**src/rtl/w29ee011_poll.sv**
```systemverilog
// rtl/w29ee011_poll.sv - W29EE011 end-of-program detector (toggle-bit / data-polling)
module w29ee011_poll #(
    parameter int OE_LOW_CYCLES  = 3,
    parameter int OE_HIGH_CYCLES = 2,
    parameter int TIMEOUT_CYCLES = 240000,
    parameter int CNT_W          = 18
) (
    input  logic       osc,
    input  logic       rst_n,
    input  logic       start,
    input  logic       mode,
    input  logic [7:0] expected_data,
    input  logic [7:0] dq,
    output logic       ce_n,
    output logic       oe_n,
    output logic       busy,
    output logic       done,
    output logic       timeout,
    output logic [7:0] last_data
);

    localparam int PH_W = 8;

    typedef enum logic [1:0] {
        IDLE    = 2'd0,
        ASSERT  = 2'd1,
        RELEASE = 2'd2,
        EVAL    = 2'd3
    } state_t;

    state_t            state, state_d;
    logic [PH_W-1:0]   ph, ph_d;
    logic [CNT_W-1:0]  tcnt, tcnt_d;
    logic [7:0]        prev, prev_d;
    logic              prev_valid, prev_valid_d;
    logic              mode_q, mode_d;
    logic [7:0]        exp_q, exp_d;
    logic [7:0]        last_d;
    logic              ce_n_d, oe_n_d, busy_d, done_d, timeout_d;
    logic              complete;
    logic              expire;

    always_ff @(posedge osc or negedge rst_n) begin
        if (!rst_n) begin
            state      <= IDLE;
            ph         <= '0;
            tcnt       <= '0;
            prev       <= 8'h00;
            prev_valid <= 1'b0;
            mode_q     <= 1'b0;
            exp_q      <= 8'h00;
            last_data  <= 8'h00;
            ce_n       <= 1'b1;
            oe_n       <= 1'b1;
            busy       <= 1'b0;
            done       <= 1'b0;
            timeout    <= 1'b0;
        end else begin
            state      <= state_d;
            ph         <= ph_d;
            tcnt       <= tcnt_d;
            prev       <= prev_d;
            prev_valid <= prev_valid_d;
            mode_q     <= mode_d;
            exp_q      <= exp_d;
            last_data  <= last_d;
            ce_n       <= ce_n_d;
            oe_n       <= oe_n_d;
            busy       <= busy_d;
            done       <= done_d;
            timeout    <= timeout_d;
        end
    end

    // Completion is judged on the byte captured during the read that just ended.
    always_comb begin
        if (mode_q)
            complete = (state == EVAL) && (((last_data ^ exp_q) & 8'h80) == 8'h00);
        else
            complete = (state == EVAL) && prev_valid && (((last_data ^ prev) & 8'h40) == 8'h00);
    end

    // tcnt becomes TIMEOUT_CYCLES-1 on this edge.
    assign expire = busy && (tcnt == CNT_W'(TIMEOUT_CYCLES - 2));

    always_comb begin
        state_d      = state;
        ph_d         = ph;
        tcnt_d       = busy ? tcnt + 1'b1 : tcnt;
        prev_d       = prev;
        prev_valid_d = prev_valid;
        mode_d       = mode_q;
        exp_d        = exp_q;
        last_d       = last_data;
        ce_n_d       = ce_n;
        oe_n_d       = oe_n;
        busy_d       = busy;
        done_d       = done;
        timeout_d    = timeout;

        case (state)
            IDLE: begin
                ce_n_d = 1'b1;
                oe_n_d = 1'b1;
                busy_d = 1'b0;
                if (start) begin
                    done_d       = 1'b0;
                    timeout_d    = 1'b0;
                    prev_valid_d = 1'b0;
                    mode_d       = mode;
                    exp_d        = expected_data;
                    tcnt_d       = '0;
                    ph_d         = '0;
                    busy_d       = 1'b1;
                    ce_n_d       = 1'b0;
                    oe_n_d       = 1'b0;
                    state_d      = ASSERT;
                end
            end
            ASSERT: begin
                if (ph == PH_W'(OE_LOW_CYCLES - 1)) begin
                    last_d  = dq;
                    oe_n_d  = 1'b1;
                    ph_d    = '0;
                    state_d = RELEASE;
                end else begin
                    ph_d = ph + 1'b1;
                end
            end
            RELEASE: begin
                if (ph == PH_W'(OE_HIGH_CYCLES - 1)) begin
                    ph_d    = '0;
                    state_d = EVAL;
                end else begin
                    ph_d = ph + 1'b1;
                end
            end
            EVAL: begin
                if (complete) begin
                    done_d  = 1'b1;
                    busy_d  = 1'b0;
                    ce_n_d  = 1'b1;
                    oe_n_d  = 1'b1;
                    state_d = IDLE;
                end else begin
                    prev_d       = last_data;
                    prev_valid_d = 1'b1;
                    oe_n_d       = 1'b0;
                    state_d      = ASSERT;
                end
            end
            default: state_d = IDLE;
        endcase

        // A completion on the expiry edge takes priority over the timeout.
        if (expire && !complete) begin
            timeout_d = 1'b1;
            busy_d    = 1'b0;
            ce_n_d    = 1'b1;
            oe_n_d    = 1'b1;
            ph_d      = '0;
            state_d   = IDLE;
        end
    end

endmodule

```
**config.mk**
```make
export PLATFORM = ihp-sg13g2
export DESIGN_NAME = w29ee011_poll
export DESIGN_NICKNAME = d
export VERILOG_FILES = /design/src/rtl/w29ee011_poll.sv
export SDC_FILE = /design/constraint.sdc
export NUM_CORES = 1
export LEC_CHECK = 0
export BUFFER_PORTS_ARGS = -buffer_cell sg13g2_buf_2
export CAP_MARGIN = 20
export CELL_PAD_IN_SITES_DETAIL_PLACEMENT = 1
export CELL_PAD_IN_SITES_GLOBAL_PLACEMENT = 1
export CORE_ASPECT_RATIO = 0.5
export CORE_MARGIN = 20
export CORE_UTILIZATION = 43
export CTS_CLUSTER_SIZE = 8
export DETAILED_ROUTE_END_ITERATION = 10
export PLACE_DENSITY_LB_ADDON = 0.1
export SLEW_MARGIN = 0
export SYNTH_ARGS = -nofsm -noshare
export SYNTH_HDL_FRONTEND = slang
export SYNTH_SLANG_ARGS = --single-unit
export TNS_END_PERCENT = 20
```
**constraint.sdc**
```tcl
create_clock -name osc -period 2 [get_ports osc]
set_input_delay 0.3 -clock osc [delete_from_list [all_inputs] [get_ports osc]]
set_output_delay 0.3 -clock osc [all_outputs]
set_load 0.03 [all_outputs]
```
Word-level counts from Yosys, hierarchy flattened
Cells that the tools add are included.
Word-level totals
  flip-flop bits (word level): 58
  output and inout port bits: 13
  word-level logic and storage cells: 89
Operators by class
  add/sub/neg operators: 2
  equality and inequality tests: 13
  mux-type cells: 33
  bitwise operators: 3
  reductions and logical operators: 25
Operator list (number)
  $mux W18: 3
  $mux W8: 4
  $pmux W8 S3: 1
  $add A18 B1 Y18 const B: 1
  $eq A18 B18 Y1 const B: 1
  $logic_not A8 Y1: 2
  $mux W1: 15
  $reduce_and A2 Y1: 7
  $ne A3 B3 Y1 const B: 3
  $reduce_and A3 Y1: 3
  $add A8 B1 Y8 const B: 1
  $eq A8 B1 Y1 const B: 1
  $eq A8 B2 Y1 const B: 1
  $mux W2: 4
  $pmux W1 S2: 4
  $pmux W2 S4: 1
  $reduce_bool A4 Y1: 2
  $xor A8 B8 Y8: 1
  $xor A7 B7 Y7: 1
  $ne A2 B2 Y1 const B: 3
  $reduce_bool A2 Y1: 3
  $logic_and A1 B1 Y1: 5
  $eq A2 B2 Y1 const B: 2
  $ne A3 B2 Y1 const B: 1
  other kinds (6): 6

Longest topological paths before layout
Gate-level depths: netlist of the first run.
  word-level depth: 8
  depth in mapped cells: 7
  depth with buffers taken out: 6

Least setup slack after synthesis of the first run
No wires, ideal clock.
  path type: register to register
  from: register busy
  to: register tcnt[17]
  library setup time: 127 ps
  data arrival time: 1451 ps
  data required time: 1873 ps
  setup slack: 422 ps
  stages on the path, launching flop included: 7
  buffers on the path: 0
  period minus slack after synthesis: 1578 ps
  cell sequence: dfrbpq_1 and4_2 nand4_1 nor4_2 nand4_1 or3_1 a21oi_1
Between the ends
  longest elaborated chain between the ends: 3
RTL lines
  from (decl): line 16  | output logic busy,
  from (signal assigned): line 69  | busy <= busy_d;
  $mux W18 (*): line 89  | tcnt_d = busy ? tcnt + 1'b1 : tcnt;
  $mux W18: line 106  | if (start) begin
  $mux W18 (*): line 101  | case (state)
  via tcnt_d[17]: line 33  | logic [CNT_W-1:0] tcnt, tcnt_d;
  to (signal assigned): line 61  | tcnt <= tcnt_d;
  to (decl): line 33
Mark *: on every way through the listed nets, which the timed path passes. The rest lies on a longest branch.
A chain may end at the register's enable or synchronous reset.

Worst setup path after layout of the first run
  from: register busy
  to: register tcnt[16]
Same word-level chain as after synthesis.

==> metrics.txt, run 1 <==
Hold Crit Class in2reg; drt drc 0; Max Cap Violations 0; max-fanout violation count 0; clock-pin slew on the worst setup and hold paths 0.05 ns; Synth cell types 27; Post-Layout Cell Count 287; worst vdd ir 6230 uV; Setup Buffers After CTS 0; Die W 178 um; Worst Setup SP busy; post_cts resized 0; Worst Max-Slew Pin Slew approximately 0.38 ns; DR WL/cell 24.6 um; initial antenna violation count 0; fillcell total between 600 and 700; CTS buffer count 9; Starting Density 0.465; Die Y 109 um; DR iter-0 viols 49; tap cells 0; Pleak 261 nW; Avg Cell Area, Syn 17.1 sq um; CTS tree built; RSZ-0062 raised after global routing no; Synth Net Count approximately 260; WHS 0.255 ns; top cells by count, synth dfrbpq_1 (45), nor2_1 (31), o21ai_1 (20); most frequent cell after synthesis dfrbpq_1; Synth area leaders dfrbpq_1 (54%), nor2_1 (5.5%), mux2_1 (4.9%); worst relative slew slack 0.849; clock sink count 45; fmax 572 MHz; cts hold-fix bufs 0; Req. time, crit path 2.10 ns; critical path arrival 1.85 ns; die area ~19,000 sq um; Rows 17; Total GRT Usage 0.0523; RePlAce Congestion 0.507; top_reg_cell synth dfrbpq_1; Total Wirelength 7070 um; RR Startpoint busy; Setup crit end kind register; Worst Clk Skew 0.00971 ns; post-route ant nets 0; Seq/Total Area, Yosys 0.536; Vias 1,746; first-pass GRT wire length 11,700 um; IO Pins 33; CP Max Fanout 8; Final period util 0.874; placed cells 275; Syn Inst Count 241; n_diodes 0; layout cell share with drive strength beyond 1 0.125; post-layout min period 1.75 ns; grt total ovfl 0; Pwr Density slightly above 600 nW/um^2; final setup TNS 0 ns; fin. max-slew vios 0; Synth area leader dfrbpq_1; Area Overhead vs Synth 10.7%; wl on Metal2 3730 um; Root Buffer buf_4; total core area 8850 sq um; Metal4 Wirelength around 70 um; cell area after layout roughly 4600 sq um; crit path launch type register; vias in the first global route 1,954; #FFs+latches synth 45; H-tree levels 3; Clock Latency Late Sink about 0.24 ns; status finished, final reports clean; synthesized area 4120 sq um; HPWL after DPL 5450 um; final setup violating endpoints 0; Hold Fails Final Rpt 0; largest net degree at the start of global routing 9; post-DR vias/cell 6.08; DR WL Metal3 approximately 3300 um; clock buffer depth 2; Worst Path Class, Setup reg2reg; YS warnings 1; port bufs 25; hold_sp expected_data[7]; placed inst area 4410 sq um; Nets just over 300; DRT Pass-1 Iters 4; post-synth top area share 0.536
==> critical path: stages (launching register included) <==
cell      delay, ns
dfrbpq_1       0.28
and4_2         0.26
nand4_1        0.20
nor4_2         0.26
nand4_1        0.33
or3_1          0.21
a21oi_1        0.09
==> area by class of cell <==
class | count | area (sq um) | area share
sequential | 45 | 2200 | 0.484
multi-input combinational | 173 | 1770 | 0.389
timing repair buffer | 41 | 343 | 0.0753
clock buffer | 9 | 131 | 0.0287
inverter | 16 | 87.1 | 0.0191
clock inverter | 3 | 16.3 | 0.00359
==> placed cells by master (no fill, tap or decap), drive strengths merged, types with 6 or more instances in the layout <==
| cell type | n |
|---|---|
| a21oi | 18 |
| buf | 50 |
| dfrbpq | 45 |
| inv | 19 |
| mux2 | 11 |
| nand2 | 18 |
| nand3 | 7 |
| nand4 | 11 |
| nor2 | 31 |
| nor3 | 6 |
| o21ai | 20 |
| xnor2 | 12 |
| xor2 | 6 |
==> stage by stage <==
step	power [mW]	util	setup slack, ns
global route	2.98	0.514	0.113
CTS	2.85	0.514	0.240
finish	2.82	0.514	0.251
global placement	2.45	0.498	0.363
floorplan	2.22	-	0.422
detailed placement	2.48	0.498	0.255
==> power by group <==
| part | internal (mW) | total (mW) | switching [mW] |
|---|---|---|---|
| sequential | 1.54 | 1.66 | 0.121 |
| combinational | 0.330 | 0.790 | 0.460 |
| clock | 0.170 | 0.375 | 0.204 |
| total | 2.04 | 2.82 | 0.785 |
==> registers in the layout (all words and copies together) (netlist names), 2 cells and up <==
register	cells
tcnt	18
last_data	8
ph	8
state	2
==> final timing paths <==
check,to,slack (ns),depth (start not counted)
min,exp_q[7],0.25,2
max in group asynchronous,tcnt[11],1.18,3
min reg2reg,prev_valid,0.30,2
max reg2reg,tcnt[16],0.25,6
max,tcnt[16],0.25,6
min in group asynchronous,exp_q[7],0.27,1
==> layer usage <==
layer,share of wire,track usage,vias up
Metal1,-,-,955
Metal2,0.53,0.122,783
Metal3,0.46,0.0906,8
Metal4,0.0099,0,0
Metal5,0,0,-
==> cell families after synthesis <==
family / share of synthesized area
simple gates: 0.227
mux: 0.0485
buf+inv: 0.0335
flops: 0.536
xor+xnor: 0.0635
compound gates: 0.0921
Note: power is estimated with default switching activity, not from simulation.
==> run 2, diff against run 1 <==
CORE_ASPECT_RATIO = not set   (was 0.5)
GPL_TIMING_DRIVEN = 1   (was not set)
==> metrics.txt, run 2 (synthesis gave the netlist of run 1 again) <==
Pleak 277 nW; Total GRT Usage 0.0555; Max Cap Violations 0; Worst Clk Skew roughly 0.0088 ns; CTS tree built; Setup crit end kind register; HPWL after DPL 5540 um; fin. max-slew vios 0; RePlAce Congestion 0.507; Metal4 Wirelength between 40 and 50 um; WHS 0.266 ns; Pwr Density between 600 and 700 nW/um^2; Req. time, crit path 2.10 ns; commonest non-fill, non-tap cells in the layout dfrbpq_1 (45), nor2_1 (31), buf_2 (25), buf_1 (23), o21ai_1 (20); Switching Share 0.281; Worst Path Class, Setup reg2reg; RSZ-0062 raised after global routing no; final setup violating endpoints 0; final setup TNS 0 ns; CTS buffer count 9; Top reg by flops tcnt; largest net degree at the start of global routing 9; Rows 25; Logic pwr share 0.296; hold worst-path end last_data[6]; Setup Buffers After CTS 0; Die Y 138 um; Area Overhead vs Synth 11.9%; cell area after layout between 4000 and 5000 sq um; flop-to-flop setup slack 0.31 ns; fmax a little under 600 MHz; worst relative slew slack 0.875; DR WL Metal3 around 3400 um; DR WL/cell 24.6 um; CP Max Fanout 5; RR Startpoint tcnt[1]; FF/Latch Area 2200 sq um; Die W 138 um; drt drc 0; max-fanout violation count 0; status finished, final reports clean; DRT Pass-1 Iters 4; clock sink count 45; Clock Latency Late Sink 0.23 ns; Clk pwr share 0.131; Pwr Total ~2.8 mW; clock-pin slew on the worst setup and hold paths 0.05 ns; worst vdd ir between 4000 and 5000 uV; initial antenna violation count 0; most common cell after layout, fill and taps aside dfrbpq_1; fin util 0.500; H-tree levels 3; IO Pins 33; Net Sw Power around 800 uW; cts hold-fix bufs 0; Root Buffer buf_4; share of power burned in registers 0.574; post-layout min period 1.69 ns; Top Registers tcnt (18), last_data (8), ph (8); Worst Max-Slew Pin Slew 0.314 ns; total core area between 9000 and 10,000 sq um; hold depth 2; RR Endpoint tcnt[17]; Total Wirelength just over 7000 um; clock buffer depth 2; port bufs 25; Starting Density 0.447; n_diodes 0; max reg flops 18; Nets 313; vias in the first global route ~2,000; multi-input logic area 1770 sq um; layout cell share with drive strength beyond 1 0.122; placed inst area 4460 sq um; Hold Fails Final Rpt 0; post_cts resized 0; die area around 19,000 sq um; first-pass GRT wire length 12,200 um; Worst Reg2Reg Path Length in Cells 6; grt total ovfl 0; post-route ant nets 0; critical path arrival 1.79 ns; Final period util 0.844; Internal 2.05 mW; wl on Metal2 3770 um; tap cells 0; Hold Crit Class in2reg; post-DR vias/cell between 6 and 7; DR iter-0 viols 85; Vias about 1,800; fillcell total ~640; hold_sp dq[6]; crit path launch type register
run 2: changes by cell type in the layout (fill, tap and decap cells not counted), sizes merged:
cell	previous run	this run
buf	50	57
run 2: critical path, cell delays in order, from the launching register on:
cell and delay [ns]:
dfrbpq_1 0.23, and4_2 0.24, nand4_1 0.21, nor4_2 0.27, nand4_1 0.33, or3_1 0.21
a21oi_1 0.08
run 2: how the worst max path moves through the flow:
stage / start / to
3_3_place_gp: tcnt[1] / tcnt[17]
6_report: tcnt[1] / tcnt[17]
2_1_floorplan: busy / tcnt[17]
4_1_cts: tcnt[1] / tcnt[17]
3_5_place_dp: tcnt[1] / tcnt[17]
5_1_grt: tcnt[1] / tcnt[17]
run 2: power groups by stage:
| stage | sequential, mW | clock [mW] | combinational [mW] |
|---|---|---|---|
| global placement | 1.65 | 0 | 0.835 |
| finish | 1.63 | 0.373 | 0.842 |
| CTS | 1.64 | 0.383 | 0.855 |
| floorplan | 1.73 | 0 | 0.486 |
| detailed placement | 1.65 | 0 | 0.847 |
| global route | 1.65 | 0.417 | 0.934 |
run 2: through the flow:
step	worst slack [ns]	cells
2_1_floorplan	0.422	241
3_3_place_gp	0.383	282
3_5_place_dp	0.331	282
4_1_cts	0.310	294
5_1_grt	0.120	294
6_report	0.311	294
run 2: layout make-up:
class                           instances  share of cell area
Sequential cell                        45               0.479
Multi-Input combinational cell        173               0.385
Timing Repair Buffer                   48              0.0855
Clock buffer                            9              0.0284
Inverter                               16              0.0189
Clock inverter                          3             0.00355
run 2: per-layer routing:
metal | share of wire | vias up | track usage
Metal1 | - | 971 | -
Metal2 | 0.52 | 836 | 0.135
Metal3 | 0.47 | 14 | 0.0922
Metal4 | 0.0064 | 0 | 0
Metal5 | 0 | - | 0
==> run 3, diff against run 2 <==
clock period = 1.6 ns   (was 2 ns; I/O delays follow)
==> metrics.txt, run 3 (synthesis gave the netlist of run 1 again) <==
drt drc 0; Logic pwr share 0.292; crit path launch type register; Clk pwr share 0.129; RePlAce Congestion 0.509; DR WL/cell about 25 um; die area 19,000 sq um; Hold Crit Class in2reg; tap cells 0; max incr delay on CP 0.24 ns; vias in the first global route roughly 2,000; most common cell after layout, fill and taps aside dfrbpq_1; fin. max-slew vios 0; pre-CTS WS 0.118 ns; worst relative slew slack 0.874; clock-pin slew on the worst setup and hold paths 0.04 ns; total core area about 9200 sq um; Crit-path slowest cell dfrbpq_1; max reg flops 18; fillcell total around 620; layout cell share with drive strength beyond 1 0.125; fmax between 600 and 700 MHz; Metal4 Wirelength 70 um; grt total ovfl 0; HPWL after DPL 5800 um; clock sink count 45; Hold Fails Final Rpt 0; Die W 138 um; worst vdd ir between 4000 and 5000 uV; Pleak 279 nW; Root Buffer buf_4; crit-path cells and4_2, nand4_1, nor4_2, nand4_1, buf_1, or3_1, a21oi_1; cell mode on critical path nand4_1; Top reg by flops tcnt; H-tree levels 3; Die Y 138 um; fin util 0.501; Total Wirelength 7410 um; commonest non-fill, non-tap cells in the layout dfrbpq_1 (45), nor2_1 (31), buf_2 (26), buf_1 (23), o21ai_1 (20); Pwr Total approximately 3.6 mW; cts hold-fix bufs 0; Rows 25; max-fanout violation count 0; Switching Share 0.282; post_cts resized 0; Max Cap Violations 0; status finished, final reports clean; post-layout min period approximately 1.5 ns; Vias 1,752; first-pass GRT wire length 12,300 um; Worst Path Class, Setup reg2reg; Req. time, crit path 1.70 ns; largest net degree at the start of global routing 9; post-route ant nets 0; Clock Latency Late Sink 0.23 ns; Internal 2.56 mW; Total GRT Usage 0.0565; Nets 314; Net Sw Power 1.00 mW; post-DR vias/cell approximately 5.9; DRT Pass-1 Iters 4; CP Max Fanout 5; DR iter-0 viols 94; wl on Metal2 between 3000 and 4000 um; CTS tree built; Pwr Density 772 nW/um^2; n_diodes 0; Setup Buffers After CTS 0; CTS buffer count 9; final worst slack 0.115 ns; Area Overhead vs Synth 12.1%; Worst Max-Slew Pin Slew 0.316 ns; port bufs 25; critical path arrival about 1.6 ns; DR WL Metal3 approximately 3400 um; flop-to-flop setup slack 0.11 ns; initial antenna violation count 0; Worst Clk Skew 0.00496 ns; Starting Density 0.447; clock buffer depth 2; share of power burned in registers 0.579; final setup violating endpoints 0; Final period util 0.928; Top Registers tcnt (18), last_data (8), ph (8); IO Pins 33; Setup crit end kind register
## run 3: cell types whose count changed in the layout (fill, tap and decap cells not counted), sizes merged
cell / delta
buf: +1
## run 3: path summary, 6_finish.rpt
check,from,end,depth (start not counted)
max in group asynchronous,rst_n,tcnt[5],3
worst min-delay path,dq[2],last_data[2],2
min in group asynchronous,rst_n,ph[3],1
worst min register to register,ph[7],ph[7],1
worst max register to register,tcnt[1],tcnt[17],7
worst max-delay path,tcnt[1],tcnt[17],7
## run 3: through the flow
stage | TNS (ns) | hold slack [ns] | area (sq um) | cells
after detailed placement | 0 | 0.295 | 4460 | 282
after global routing | -0.0148 | 0.180 | 4610 | 295
after global placement | 0 | 0.287 | 4460 | 282
after CTS | 0 | 0.193 | 4610 | 294
final | 0 | 0.205 | 4610 | 295
after floorplan | 0 | 0.270 | 4120 | 241
## run 3: power by group through the flow
stage                     clock [mW]  combinational [mW]  sequential, mW
after floorplan                    0               0.608            2.16
after global placement             0                1.03            2.07
after detailed placement           0                1.05            2.08
after CTS                      0.472                1.06            2.06
after global routing           0.507                1.17            2.09
final                          0.460                1.04            2.06
## run 3: critical path: cells and delay by family (launching register included)
| kind | cells | cell delay, ns |
|---|---|---|
| buf+inv | 1 | 0.14 |
| compound gates | 1 | 0.07 |
| flops | 1 | 0.24 |
| simple gates | 5 | 0.91 |
## run 3: final cells by class
cell class | count | area, sq um | share of cell area
multi-input combinational | 173 | 1770 | 0.384
clock buffer | 9 | 131 | 0.0283
inverter | 16 | 87.1 | 0.0189
clock inverter | 3 | 16.3 | 0.00354
timing repair buffer | 49 | 403 | 0.0873
sequential | 45 | 2200 | 0.478
## run 3: layer usage
layer	vias up	GRT usage	part of all wire
Metal5	-	0	0
Metal4	0	0	0.0094
Metal3	9	0.0919	0.45
Metal2	770	0.140	0.54
Metal1	973	-	-
